## config.mk

```make
export PLATFORM = ihp-sg13g2
export DESIGN_NAME = sym_packer_flat
export DESIGN_NICKNAME = d
export VERILOG_FILES = /design/src/rtl/sym_pkg.sv /design/src/rtl/sym_packer_if.sv /design/src/rtl/sym_fifo.sv /design/src/rtl/sym_packer.sv /design/src/flat_wrapper.sv
export SDC_FILE = /design/constraint.sdc
export NUM_CORES = 1
export LEC_CHECK = 0
export ABC_AREA = 1
export BUFFER_PORTS_ARGS = -buffer_cell sg13g2_buf_1
export CORE_ASPECT_RATIO = 0.6
export CORE_MARGIN = 22
export CORE_UTILIZATION = 54
export DETAILED_ROUTE_END_ITERATION = 6
export PLACE_DENSITY = 0.74
export SLEW_MARGIN = 20
export SYNTH_ARGS = -nofsm -noshare
export SYNTH_HDL_FRONTEND = slang
export SYNTH_HIERARCHICAL = 1
export SYNTH_SLANG_ARGS = --single-unit
```

## constraint.sdc

```tcl
create_clock -name clk -period 1.6 [get_ports clk]
set_input_delay 0.08 -clock clk [delete_from_list [all_inputs] [get_ports clk]]
set_output_delay 0.08 -clock clk [all_outputs]
set_load 0.05 [all_outputs]
```

## src/rtl/sym_pkg.sv

```systemverilog
// Shared types for the 2-bit symbol packer.
//   sym_t        : one 2-bit input symbol
//   word_t       : packed 8-bit output word (four symbols, LSB-first)
//   cnt_t        : number of valid symbols in a word, 1..4
//   pack_state_t : assembly state (EMPTY / FILL)
//   fifo_entry_t : one queued {word, count} pair
package sym_pkg;

    localparam int SYMS = 4;

    typedef bit [1:0] sym_t;
    typedef bit [7:0] word_t;
    typedef bit [2:0] cnt_t;

    typedef enum bit {EMPTY, FILL} pack_state_t;

    typedef struct packed {
        word_t word;
        cnt_t  count;
    } fifo_entry_t;

endpackage

```

## src/rtl/sym_packer_if.sv

```systemverilog
// Handshake bundle for sym_packer.
//   in_valid/in_ready/in_sym/in_last : symbol input handshake
//   out_valid/out_ready/out_word/out_count : packed word output handshake
// modport slave  : the packer side
// modport master : the producer/consumer side driving the packer
interface sym_packer_if;
    import sym_pkg::*;

    logic  in_valid;
    logic  in_ready;
    sym_t  in_sym;
    logic  in_last;
    logic  out_valid;
    logic  out_ready;
    word_t out_word;
    cnt_t  out_count;

    modport slave (
        input  in_valid, in_sym, in_last, out_ready,
        output in_ready, out_valid, out_word, out_count
    );

    modport master (
        output in_valid, in_sym, in_last, out_ready,
        input  in_ready, out_valid, out_word, out_count
    );

endinterface

```

## src/rtl/sym_fifo.sv

```systemverilog
// Small synchronous FIFO of {word, count} entries.
//   clk, rst : clock, synchronous active-high reset
//   push/din : write an entry (ignored when full)
//   pop/dout : remove the head entry (ignored when empty); dout is the head
//   full, empty : occupancy flags
// Pointers carry one extra bit so full and empty are distinguishable.
module sym_fifo
    import sym_pkg::*;
#(
    parameter int DEPTH = 4
) (
    input  logic        clk,
    input  logic        rst,
    input  logic        push,
    input  fifo_entry_t din,
    input  logic        pop,
    output fifo_entry_t dout,
    output logic        full,
    output logic        empty
);

    localparam int AW = $clog2(DEPTH);

    fifo_entry_t mem [DEPTH];
    logic [AW:0] wr_ptr;
    logic [AW:0] rd_ptr;
    logic        do_push;
    logic        do_pop;

    assign full  = (wr_ptr[AW] != rd_ptr[AW]) && (wr_ptr[AW-1:0] == rd_ptr[AW-1:0]);
    assign empty = (wr_ptr == rd_ptr);

    assign do_push = push && !full;
    assign do_pop  = pop && !empty;

    assign dout = mem[rd_ptr[AW-1:0]];

    always_ff @(posedge clk) begin
        if (rst) begin
            wr_ptr <= '0;
            rd_ptr <= '0;
        end else begin
            if (do_push) begin
                wr_ptr <= wr_ptr + 1'b1;
            end
            if (do_pop) begin
                rd_ptr <= rd_ptr + 1'b1;
            end
        end
    end

    always_ff @(posedge clk) begin
        if (do_push) begin
            mem[wr_ptr[AW-1:0]] <= din;
        end
    end

endmodule

```

## src/rtl/sym_packer.sv

```systemverilog
// Packs 2-bit symbols, LSB-first, into 8-bit words and queues them.
//   clk, rst : clock, synchronous active-high reset
//   bus      : sym_packer_if.slave handshake bundle
//     in_valid/in_ready/in_sym/in_last : symbol input; in_last closes a word early
//     out_valid/out_ready/out_word/out_count : queued word output; zeros when empty
module sym_packer
    import sym_pkg::*;
#(
    parameter int DEPTH = 4
) (
    input  logic         clk,
    input  logic         rst,
    sym_packer_if.slave  bus
);

    pack_state_t state_q;
    pack_state_t state_d;
    word_t       acc;
    word_t       acc_next;
    logic [1:0]  idx;
    logic        accept;
    logic        complete;
    fifo_entry_t fifo_din;
    fifo_entry_t fifo_dout;
    logic        fifo_full;
    logic        fifo_empty;

    assign bus.in_ready = !fifo_full;
    assign accept       = bus.in_valid && bus.in_ready;
    assign complete     = accept && ((idx == 2'd3) || bus.in_last);

    // Bits above the current index are always zero in acc, so the pushed
    // word needs no extra masking.
    always_comb begin
        acc_next = acc;
        acc_next[{idx, 1'b0} +: 2] = bus.in_sym;
    end

    assign fifo_din.word  = acc_next;
    assign fifo_din.count = {1'b0, idx} + 3'd1;

    always_comb begin
        state_d = state_q;
        case (state_q)
            EMPTY: if (accept && !bus.in_last) state_d = FILL;
            FILL:  if (complete)              state_d = EMPTY;
            default: state_d = EMPTY;
        endcase
    end

    always_ff @(posedge clk) begin
        if (rst) begin
            state_q <= EMPTY;
            acc     <= '0;
            idx     <= '0;
        end else begin
            state_q <= state_d;
            if (complete) begin
                acc <= '0;
                idx <= '0;
            end else if (accept) begin
                acc <= acc_next;
                idx <= idx + 2'd1;
            end
        end
    end

    sym_fifo #(
        .DEPTH(DEPTH)
    ) u_fifo (
        .clk   (clk),
        .rst   (rst),
        .push  (complete),
        .din   (fifo_din),
        .pop   (bus.out_ready),
        .dout  (fifo_dout),
        .full  (fifo_full),
        .empty (fifo_empty)
    );

    assign bus.out_valid = !fifo_empty;
    assign bus.out_word  = fifo_empty ? '0 : fifo_dout.word;
    assign bus.out_count = fifo_empty ? '0 : fifo_dout.count;

endmodule

```

## src/flat_wrapper.sv

```systemverilog
// flat-port wrapper written by rule: the top's interface ports become plain ports
module sym_packer_flat import sym_pkg::*;
#(
    parameter int DEPTH = 4
)
  (clk, rst, bus_in_valid, bus_in_sym, bus_in_last, bus_out_ready, bus_in_ready, bus_out_valid, bus_out_word, bus_out_count);
  sym_packer_if bus_i ();
  input  logic clk;
  input  logic rst;
  input wire logic [$bits(bus_i.in_valid)-1:0] bus_in_valid;
  input wire logic [$bits(bus_i.in_sym)-1:0] bus_in_sym;
  input wire logic [$bits(bus_i.in_last)-1:0] bus_in_last;
  input wire logic [$bits(bus_i.out_ready)-1:0] bus_out_ready;
  output wire logic [$bits(bus_i.in_ready)-1:0] bus_in_ready;
  output wire logic [$bits(bus_i.out_valid)-1:0] bus_out_valid;
  output wire logic [$bits(bus_i.out_word)-1:0] bus_out_word;
  output wire logic [$bits(bus_i.out_count)-1:0] bus_out_count;
  assign bus_i.in_valid = bus_in_valid;
  assign bus_i.in_sym = bus_in_sym;
  assign bus_i.in_last = bus_in_last;
  assign bus_i.out_ready = bus_out_ready;
  assign bus_in_ready = bus_i.in_ready;
  assign bus_out_valid = bus_i.out_valid;
  assign bus_out_word = bus_i.out_word;
  assign bus_out_count = bus_i.out_count;
  sym_packer #(.DEPTH(DEPTH)) u_core (.clk(clk), .rst(rst), .bus(bus_i));
endmodule
```

==> results of run 1 <==
==> worst min-delay path, cell delays in order <==
cell and delay [ns]:
buf_1 0.06, inv_1 0.09, nand2_1 0.06, nor2b_1 0.03
==> cell type report <==
class	instances	area, sq um	area share (%)
Clock inverter	2	10.9	0.153
Timing Repair Buffer	63	483	6.80
Inverter	31	181	2.55
Multi-Input combinational cell	300	2550	35.9
Sequential cell	62	3040	42.8
Clock buffer	17	392	5.52
Tie cell	62	450	6.34
==> through the flow <==
step	hold slack [ns]	setup slack (ns)	cells	area (sq um)	total power [mW]
final	0.0239	0.120	537	7100	4.24
after CTS	0.00875	0.00552	533	7060	4.24
after detailed placement	0.280	0.142	513	6640	3.04
after global placement	0.276	0.197	513	6640	3.03
after floorplan	0.229	0.0107	481	6530	2.88
after global routing	0.0205	0.00293	537	7100	4.39
==> synthesized netlist by cell type <==
library cell  number
buf_1             15
buf_2              1
tiehi              2
buf_8              5
xnor2_1            4
a21oi_1           25
and3_1             1
inv_4              1
inv_1             28
nand2b_1           9
a22oi_1           11
nand2_2            5
nor2_1            28
nor2b_1           17
nand2_1          134
o21ai_1           11
nand4_1           33
buf_4              5
inv_2              2
or2_1              2
nor3_1             2
dfrbpq_1          62
xor2_1             1
nand3_1           17
==> worst paths after layout <==
check / slack [ns] / to / cells after the start
max: 0.12 / bus_out_count[1] / 7
min: 0.02 / u_core/u_fifo/wr_ptr[2]$_SDFFE_PP0P_ / 4
max reg2reg: 0.12 / u_core/u_fifo/mem[3][9]$_DFFE_PP_ / 12
min reg2reg: 0.29 / u_core/u_fifo/mem[0][2]$_DFFE_PP_ / 2
==> where the power goes <==
| part | switching, mW | internal, mW |
|---|---|---|
| sequential | 0.0806 | 2.39 |
| combinational | 0.383 | 0.198 |
| clock | 0.433 | 0.755 |
| total | 0.897 | 3.34 |
==> logic make-up (layout without fill, tap and decap cells) <==
logic type             Yosys count  in the layout
AO/OA/AOI/OAI                   47             47
flip-flops                      62             62
XOR/XNOR                         5              5
buffers and inverters           57            113
other                            2             62
AND/OR/NAND/NOR                248            248
==> sequential cells by signal, indices dropped and copies added (netlist names), named ones only <==
| register | cells |
|---|---|
| u_core/acc | 8 |
| u_core/idx | 2 |
| u_core/u_fifo/mem | 44 |
| u_core/u_fifo/rd_ptr | 3 |
| u_core/u_fifo/wr_ptr | 3 |
==> per-layer routing <==
layer / GRT usage [%] / vias up / routed length, um / part of all wire, %
Metal3: 12.4 / 75 / 5680 / 49
Metal5: 0 / - / 0 / 0
Metal2: 16.5 / 1324 / 5460 / 47
Metal4: 0.0809 / 0 / 416 / 3.6
Metal1: - / 1589 / - / -
==> timing repair <==
item / 4_1_cts / 5_1_grt
endpoints found under the hold margin: 1 / 0
hold buffers: 1 / 0
setup buffers: 0 / 4
endpoints found under the setup margin: 8 / 12
pin swaps: 0 / 1
gates resized for setup: 1 / 8
==> impl_metrics.json, run 1 <==
{
  "rsz_0062_raised_after_global_routing": "false",
  "dominant_combinational_cell_family_by_area_after_synthesis": "simple AND/OR/NAND/NOR gates",
  "leakage_nw": 263,
  "floorplan.tapcells": 0,
  "maximum_fanout_along_the_worst_path": 8,
  "detail_route.vias_per_cell": 5.56,
  "period_minus_slack_ns": 1.48,
  "max-vdd-ir-drop_uv": 9910,
  "cp_slowest_cell": "buf_1",
  "r2r-start": "u_core/u_fifo/wr_ptr[0]$_SDFFE_PP0P_",
  "finalNetCount": 544,
  "antenna-diode-count": 0,
  "die_w_um": 181,
  "post_synthesis_cell_type_with_the_largest_combined_area": "dfrbpq_1",
  "drt_iter0_drc": 172,
  "endpoint_kind": "output port",
  "stage_delay_of_the_slowest_cell_on_the_critical_path_ns": 0.21,
  "worst_hold_startpoint": "rst",
  "worst_pin_slew_ns": 0.359,
  "timing.critical_path.arrival_ns": 1.40,
  "postRouteAntennaNets": 0,
  "violations": "fanout limit",
  "critPathBufInv": 4,
  "synth-xor-area-share_pct": 1.19,
  "number_of_max_fanout_violations_in_the_final_report": 1,
  "initial_utilization_pct": 56.0,
  "synth.area.top_cells": "dfrbpq_1 (50%), nand2_1 (16%), nand4_1 (5.9%)",
  "worst_skew_pair.late_latency_ns": 0.33,
  "synth_sequential_area_ratio_pct": 49.9,
  "mapped_area_sq_um": 6090,
  "maximum_capacitance_violations": 0,
  "cts_sinks": 62,
  "worst_slew_margin_rel_pct": 85.7,
  "timing.critical_path.max_delay_family": "buffers and inverters",
  "yosysUniqueCellTypes": 24,
  "final_util_pct": 65.4,
  "timing.final.hold_violations": 0,
  "place_congestion": 0.473,
  "top_level_ports": 20,
  "tritoncts": "built",
  "timing.setup.critical_path_class": "reg -> out",
  "timing.hold.worst.class": "in -> reg",
  "grt_antenna_before_repair": 0,
  "complex_gate_fraction_of_the_synthesized_area_pct": 7.33,
  "cts-root-to-sink-buffers": 2,
  "core_sq_um": 10900,
  "critical_path_most_common_cell": "buf_1",
  "critical_path_required_ns": 1.52,
  "synth-warning-count": 5,
  "std_cell_rows": 21,
  "firstDrtPassIters": 4,
  "die_h_um": 126,
  "cts_root_buf": "buf_4",
  "port_buffers": 19,
  "syn_to_layout_area_delta_pct": 16.7,
  "area_enclosed_by_the_die_boundary_sq_um": 22900,
  "synth-simple-area-share_pct": 33.3,
  "drive_above_1_share_pct": 6.70,
  "place_hpwl_um": 8860,
  "skew_ns": 0.00400,
  "final-setup-viol-count": 0,
  "wl_per_cell_um": 21.5,
  "drt_wl_total_um": 11600,
  "post_route_drc_violation_count": 0,
  "maxSlewViolCount": 0,
  "grt_pass1_vias": 3074,
  "cells_after_synthesis": 421,
  "synth.avg_cell_area_sq_um": 14.5,
  "startpoint_type": "flip-flop",
  "globalRoute.totalOverflow": 0,
  "maximum_operating_frequency_mhz": 676,
  "final_cell_mix": "nand2_1 (134), dfrbpq_1 (62), tiehi (62)",
  "cts_max_level": 4,
  "grt_pass1_wl_um": 18600,
  "power_per_cell_area_nw_per_um2": 596,
  "synth_seq_cells": 62,
  "grt_start_max_net_pins": 17,
  "worstPathCellList": "inv_1 > buf_2 > buf_1 > nand2_1 > a22oi_1 > nor2b_1 > buf_1",
  "inserted_clock_buffers": 17,
  "fillerInstances": 580,
  "share_of_synthesized_area_spent_on_multiplexers_pct": 0,
  "clkTransAtPathRegs_ns": 0.03,
  "outcome": "finished with violations",
  "tns_ns": 0,
  "num_vias": 2988,
  "final_min_period_over_clock_period_pct": 92.5,
  "mostFrequentLayoutCell": "nand2_1",
  "groute.usage.overall_pct": 7.12,
  "synth_top_cell_area_share_pct": 49.9
}
Note: power is estimated with default switching activity, not from simulation.
==> run 2: changes to the inputs <==
--- a/config.mk
+++ b/config.mk
@@ -7,9 +7,11 @@
 export LEC_CHECK = 0
 export ABC_AREA = 1
 export BUFFER_PORTS_ARGS = -buffer_cell sg13g2_buf_1
+export CELL_PAD_IN_SITES_DETAIL_PLACEMENT = 0
+export CELL_PAD_IN_SITES_GLOBAL_PLACEMENT = 1
 export CORE_ASPECT_RATIO = 0.6
 export CORE_MARGIN = 22
-export CORE_UTILIZATION = 54
+export CORE_UTILIZATION = 43
 export DETAILED_ROUTE_END_ITERATION = 6
 export PLACE_DENSITY = 0.74
 export SLEW_MARGIN = 20
==> run 2 against run 1 <==
Against the previous run: the run still ends with fanout limit unresolved; die area is 18% higher; final cell count is 0.74% lower; critical path depth rose by 5; global-route usage decreased by 0.59 points; fmax grew 0.58%; critical endpoint is now u_core/u_fifo/mem[3][7]$_DFFE_PP_.
==> impl_metrics.json, run 2 (same netlist as run 1, synthesis figures left out) <==
{
  "flip_flop_count_of_the_largest_register_all_copies_and_words_added": 44,
  "worst_slew_margin_rel_pct": 87.2,
  "rr_endpoint": "u_core/u_fifo/mem[3][7]$_DFFE_PP_",
  "timing.critical_path.arrival_ns": 1.63,
  "maximum_capacitance_violations": 0,
  "clkTransAtPathRegs_ns": 0.03,
  "timing.final.hold_violations": 0,
  "num_vias": 2956,
  "groute.usage.overall_pct": 6.54,
  "final.hold.worst_slack_ns": 0.0119,
  "power.share.combinational_pct": 11.1,
  "critical_path_required_ns": 1.76,
  "die_w_um": 198,
  "core_sq_um": 13900,
  "maximum_operating_frequency_mhz": 680,
  "violations": "fanout limit",
  "drt_iter0_drc": 138,
  "detail_route.vias_per_cell": 5.55,
  "grt_pass1_wl_um": 19200,
  "place_hpwl_um": 9240,
  "mostFrequentLayoutCell": "nand2_1",
  "std_cell_rows": 24,
  "post_route_drc_violation_count": 0,
  "drive_above_1_share_pct": 8.26,
  "cts_max_level": 4,
  "syn_to_layout_area_delta_pct": 22.6,
  "antenna-diode-count": 0,
  "globalRoute.totalOverflow": 0,
  "worst_pin_slew_ns": 0.320,
  "floorplan.tapcells": 0,
  "worst_skew_pair.late_latency_ns": 0.30,
  "place_congestion": 0.487,
  "final_util_pct": 53.7,
  "port_buffers": 19,
  "outcome": "finished with violations",
  "tritoncts": "built",
  "initial_utilization_pct": 43.8,
  "max-vdd-ir-drop_uv": 19200,
  "internal-power_mw": 4.08,
  "r2r-start": "u_core/u_fifo/wr_ptr[1]$_SDFFE_PP0P_",
  "grt_pass1_vias": 3110,
  "finalNetCount": 540,
  "period_minus_slack_ns": 1.47,
  "critical_path.endpoint": "u_core/u_fifo/mem[3][7]$_DFFE_PP_",
  "maxSlewViolCount": 0,
  "area_enclosed_by_the_die_boundary_sq_um": 26900,
  "endpoint_kind": "flip-flop",
  "design_power_total_mw": 5.11,
  "top_level_ports": 20,
  "maximum_fanout_along_the_worst_path": 8,
  "leakage_nw": 440,
  "final_cell_mix": "nand2_1 (134), dfrbpq_1 (62), tiehi (62)",
  "cts_sinks": 62,
  "number_of_max_fanout_violations_in_the_final_report": 1,
  "pwr-share-seq_pct": 48.4,
  "timing.hold.worst.class": "in -> reg",
  "grt_start_max_net_pins": 17,
  "postRouteAntennaNets": 0,
  "power.clock.fraction_pct": 40.4,
  "skew_ns": 0.00803,
  "reg2regPathDepth": 12,
  "startpoint_type": "flip-flop",
  "placed_cell_count": 512,
  "die_h_um": 136,
  "power_per_cell_area_nw_per_um2": 685,
  "grt_antenna_before_repair": 0,
  "cts-root-to-sink-buffers": 2,
  "finalWorstSetupSlack_ns": 0.129,
  "inserted_clock_buffers": 17,
  "worstSetupStartpoint": "u_core/u_fifo/wr_ptr[1]$_SDFFE_PP0P_",
  "wl_per_cell_um": 22.6,
  "final-setup-viol-count": 0,
  "dpl_worst_slack_ns": 0.0300,
  "rsz_0062_raised_after_global_routing": "true",
  "setup_slack_of_the_worst_register_to_register_path_ns": 0.13,
  "cts_root_buf": "buf_8",
  "firstDrtPassIters": 4,
  "netSwitchingFraction_pct": 20.1,
  "final_min_period_over_clock_period_pct": 92.0,
  "power.switching_mw": 1.03,
  "timing.setup.critical_path_class": "reg -> reg",
  "fillerInstances": 810,
  "finish.cell_count_without_fillers": 533,
  "drt_wl_total_um": 12000
}
==> run 2: cell count changes in the layout (fill, tap and decap cells not counted), sizes merged <==
cell / delta
buf: -4
==> run 2: how the worst min path moves through the flow <==
| stage | startpoint | end | slack (ns) | cells past startpoint |
|---|---|---|---|---|
| final | rst | u_core/acc[7]$_SDFFE_PP0P_ | 0.01 | 4 |
| after global routing | rst | u_core/acc[7]$_SDFFE_PP0P_ | 0.04 | 4 |
| after CTS | rst | u_core/acc[7]$_SDFFE_PP0P_ | 0.007 | 4 |
| after detailed placement | u_core/u_fifo/mem[1][3]$_DFFE_PP_ | u_core/u_fifo/mem[1][3]$_DFFE_PP_ | 0.28 | 2 |
| after global placement | u_core/u_fifo/mem[2][9]$_DFFE_PP_ | u_core/u_fifo/mem[2][9]$_DFFE_PP_ | 0.28 | 2 |
| after floorplan | bus_out_ready | flip-flop | 0.23 | 2 |
==> run 2: cell type report <==
cell class / instances / area [sq um] / share of cell area, %
inverter: 31 / 185 / 2.48
sequential: 62 / 3040 / 40.7
timing repair buffer: 59 / 479 / 6.42
clock inverter: 2 / 10.9 / 0.146
multi-input combinational: 300 / 2550 / 34.2
tie: 62 / 450 / 6.03
clock buffer: 17 / 749 / 10.0
==> run 2: power by group through the flow <==
stage / logic (mW) / registers [mW] / clock network (mW)
finish: 0.569 / 2.47 / 2.07
global route: 0.640 / 2.49 / 2.16
CTS: 0.558 / 2.47 / 2.10
detailed placement: 0.554 / 2.49 / 0
global placement: 0.551 / 2.49 / 0
floorplan: 0.424 / 2.46 / 0
==> run 2: metrics by stage <==
stage / area, sq um / setup TNS [ns]
2_1_floorplan: 6530 / 0
3_3_place_gp: 6630 / 0
3_5_place_dp: 6630 / 0
4_1_cts: 7390 / 0
5_1_grt: 7460 / -0.0118
6_report: 7460 / 0
==> run 2: worst max-delay path, stage by stage, from the launching register on <==
cell and delay [ns]:
dfrbpq_1 0.22, xnor2_1 0.14, nand3_1 0.08, inv_1 0.07, inv_4 0.03, nand2_2 0.09, inv_2 0.06, nand2_2 0.09
inv_4 0.06, and3_1 0.15, nand2_2 0.11, buf_2 0.14, o21ai_1 0.10
==> run 2: repair_timing <==
item	in CTS	in global routing
endpoints found under the setup margin	2	48
endpoints found under the hold margin	0	1
pin swaps	0	1
hold buffers	0	1
gates resized for setup	1	18
setup buffers	0	1
==> run 2: layer usage <==
layer | up-vias | wire length (um) | track usage, %
Metal4 | 2 | 151 | 0
Metal3 | 26 | 6110 | 11.9
Metal5 | - | 5 | 0
Metal2 | 1339 | 5770 | 14.5
Metal1 | 1589 | - | -
==> run 3: changes to the inputs <==
--- a/config.mk
+++ b/config.mk
@@ -5,13 +5,13 @@
 export SDC_FILE = /design/constraint.sdc
 export NUM_CORES = 1
 export LEC_CHECK = 0
-export ABC_AREA = 1
+export ABC_AREA = 0
 export BUFFER_PORTS_ARGS = -buffer_cell sg13g2_buf_1
 export CELL_PAD_IN_SITES_DETAIL_PLACEMENT = 0
 export CELL_PAD_IN_SITES_GLOBAL_PLACEMENT = 1
 export CORE_ASPECT_RATIO = 0.6
 export CORE_MARGIN = 22
-export CORE_UTILIZATION = 43
+export CORE_UTILIZATION = 46
 export DETAILED_ROUTE_END_ITERATION = 6
 export PLACE_DENSITY = 0.74
 export SLEW_MARGIN = 20
==> run 3 against run 2 <==
Against the previous run: synthesized area down 11%; largest power group unchanged; register-to-register slack worse by 0.03 ns; highest routed layer is now Metal4; the run still ends with fanout limit unresolved; worst hold slack improved by 0.054 ns; setup slack got worse by 0.030 ns; clock-buffer cell count unchanged; critical path depth decreased by 4; combinational power shrank 36%; first-iteration DRC count shrank 42%; fmax shrank 2.0%.
==> impl_metrics.json, run 3 <==
{
  "cells_after_synthesis": 224,
  "drt_iter0_drc": 80,
  "syn_to_layout_area_delta_pct": 26.7,
  "place_hpwl_um": 6480,
  "power_per_cell_area_nw_per_um2": 687,
  "final_min_period_over_clock_period_pct": 93.8,
  "timing.critical_path.arrival_ns": 1.67,
  "inserted_clock_buffers": 17,
  "antenna-diode-count": 0,
  "cts_root_buf": "buf_8",
  "yosysUniqueCellTypes": 26,
  "std_cell_rows": 22,
  "holdBufCountCts": 0,
  "stage_delay_of_the_slowest_cell_on_the_critical_path_ns": 0.23,
  "maximum_operating_frequency_mhz": 666,
  "grt_start_max_net_pins": 17,
  "power.clock.fraction_pct": 43.3,
  "post_synthesis_cell_type_with_the_largest_combined_area": "dfrbpq_1",
  "detail_route.vias_per_cell": 5.41,
  "drive_above_1_share_pct": 10.1,
  "maximum_fanout_along_the_worst_path": 6,
  "max-vdd-ir-drop_uv": 8760,
  "maxSlewViolCount": 0,
  "top_level_ports": 20,
  "rsz_0062_raised_after_global_routing": "true",
  "globalRoute.totalOverflow": 0,
  "postRouteAntennaNets": 0,
  "power.switching_mw": 0.768,
  "port_buffers": 19,
  "synth-warning-count": 5,
  "synth_top_cell_area_share_pct": 56.1,
  "die_w_um": 184,
  "leakage_nw": 348,
  "timing.hold.worst.class": "in -> reg",
  "place_congestion": 0.481,
  "worst_pin_slew_ns": 0.315,
  "final_cell_mix": "dfrbpq_1 (62), tiehi (62), mux2_1 (51)",
  "worstPathCellList": "xor2_1 > nor3_2 > nand2b_2 > nor2_1 > inv_1 > nor4_2 > buf_1 > mux2_1",
  "num_vias": 1827,
  "cts_sinks": 62,
  "endpoint_kind": "flip-flop",
  "final-setup-viol-count": 0,
  "tritoncts": "built",
  "multi_input_gate_area_in_the_final_layout_sq_um": 2180,
  "worst_skew_pair.late_latency_ns": 0.29,
  "skew_ns": 0.00395,
  "area_enclosed_by_the_die_boundary_sq_um": 23600,
  "timing.final.hold_violations": 0,
  "initial_utilization_pct": 46.6,
  "power.share.combinational_pct": 7.7,
  "grt_antenna_before_repair": 0,
  "groute.usage.overall_pct": 5.39,
  "flip_flop_count_of_the_largest_register_all_copies_and_words_added": 44,
  "timing.setup.critical_path_class": "reg -> reg",
  "mapped_area_sq_um": 5410,
  "violations": "fanout limit",
  "pwr-share-seq_pct": 49.0,
  "final.hold.worst_slack_ns": 0.0655,
  "ff_latch_area_sq_um": 3040,
  "synth.area.top_cells": "dfrbpq_1 (56%), mux2_1 (17%), mux4_1 (7.7%)",
  "startpoint_type": "flip-flop",
  "netlist_top_cells_count": "dfrbpq_1 (62), mux2_1 (51), a21oi_1 (14), nor2b_1 (13), o21ai_1 (12)",
  "maximum_capacitance_violations": 0,
  "clkTransAtPathRegs_ns": 0.03,
  "fillerInstances": 560,
  "post-cts-setup-buffers": 0,
  "synth.most_common_cell": "dfrbpq_1",
  "outcome": "finished with violations",
  "post_route_drc_violation_count": 0,
  "firstDrtPassIters": 4,
  "die_h_um": 128,
  "drt_wl_total_um": 8450,
  "wl_per_cell_um": 25.0,
  "cp_slowest_cell": "dfrbpq_1",
  "grt_pass1_vias": 2148,
  "netSwitchingFraction_pct": 16.3,
  "critical_path_required_ns": 1.77,
  "cts-root-to-sink-buffers": 2,
  "number_of_max_fanout_violations_in_the_final_report": 1,
  "floorplan.tapcells": 0,
  "finalNetCount": 345,
  "worst_slew_margin_rel_pct": 87.4,
  "synth.avg_cell_area_sq_um": 24.2,
  "period_minus_slack_ns": 1.50,
  "cts_max_level": 4,
  "core_sq_um": 11600,
  "post_cts.resized_instances": 0,
  "internal-power_mw": 3.94,
  "finish.cell_count_without_fillers": 338,
  "synth_ff_type": "dfrbpq_1",
  "final_util_pct": 59.0,
  "grt_pass1_wl_um": 13700,
  "synth_sequential_area_ratio_pct": 56.1,
  "synth_seq_cells": 62,
  "placed_cell_count": 313
}
run 3: final cells by class:
| class | count | share of cell area (%) |
|---|---|---|
| flip-flops and latches | 62 | 44.3 |
| multi-input cells | 142 | 31.8 |
| inverters | 9 | 0.714 |
| repair buffers | 44 | 5.50 |
| clock buffers | 17 | 10.9 |
| clock inverters | 2 | 0.159 |
| tie cells | 62 | 6.56 |
run 3: layer usage:
layer	wire (um)	global-route usage [%]
Metal2	4050	11.8
Metal3	4370	9.95
Metal4	25	0
Metal5	0	0
run 3: final timing paths:
kind | start | slack [ns] | endpoint | depth (start not counted)
hold / removal | bus_in_sym[0] | 0.07 | u_core/acc[2]$_SDFFE_PP0P_ | 3
setup reg to reg | u_core/u_fifo/rd_ptr[0]$_SDFFE_PP0P_ | 0.1 | u_core/u_fifo/mem[2][6]$_DFFE_PP_ | 8
setup / recovery | u_core/u_fifo/rd_ptr[0]$_SDFFE_PP0P_ | 0.1 | u_core/u_fifo/mem[2][6]$_DFFE_PP_ | 8
hold reg to reg | u_core/acc[6]$_SDFFE_PP0P_ | 0.28 | u_core/acc[6]$_SDFFE_PP0P_ | 2
run 3: logic make-up (layout without fill, tap and decap cells):
kind of cell / count (synthesis) / count (layout) / share of synthesized area (%)
AO/OA/AOI/OAI: 26 / 26 / 4.36
XOR/XNOR: 5 / 5 / 1.34
buffers and inverters: 18 / 72 / 3.25
flip-flops: 62 / 62 / 56.1
multiplexers: 64 / 64 / 25.6
other: 2 / 62 / 0.268
AND/OR/NAND/NOR: 47 / 47 / 9.05
run 3: critical path: cells and delay by family, from the launching register on:
family / cells / cell delay, ns
xor gates and xnor gates: 1 / 0.19
buffers and inverters: 2 / 0.32
DFF: 1 / 0.23
muxes: 1 / 0.21
and+or+nand+nor: 4 / 0.43
run 3: per-stage QoR:
step | power [mW] | cell area, sq um | setup WS, ns | setup TNS, ns
after floorplan | 2.60 | 5850 | 0.123 | 0
after global placement | 2.69 | 6050 | 0.116 | 0
after detailed placement | 2.69 | 6050 | 0.104 | 0
after CTS | 4.74 | 6810 | 0.0714 | 0
after global routing | 4.85 | 6860 | -0.0131 | -0.0632
final | 4.71 | 6860 | 0.0990 | 0
run 3: power groups by stage:
stage,sequential [mW],combinational (mW),clock [mW]
2_1_floorplan,2.30,0.302,0
3_3_place_gp,2.33,0.362,0
3_5_place_dp,2.33,0.365,0
4_1_cts,2.31,0.365,2.07
5_1_grt,2.32,0.399,2.13
6_report,2.31,0.364,2.04
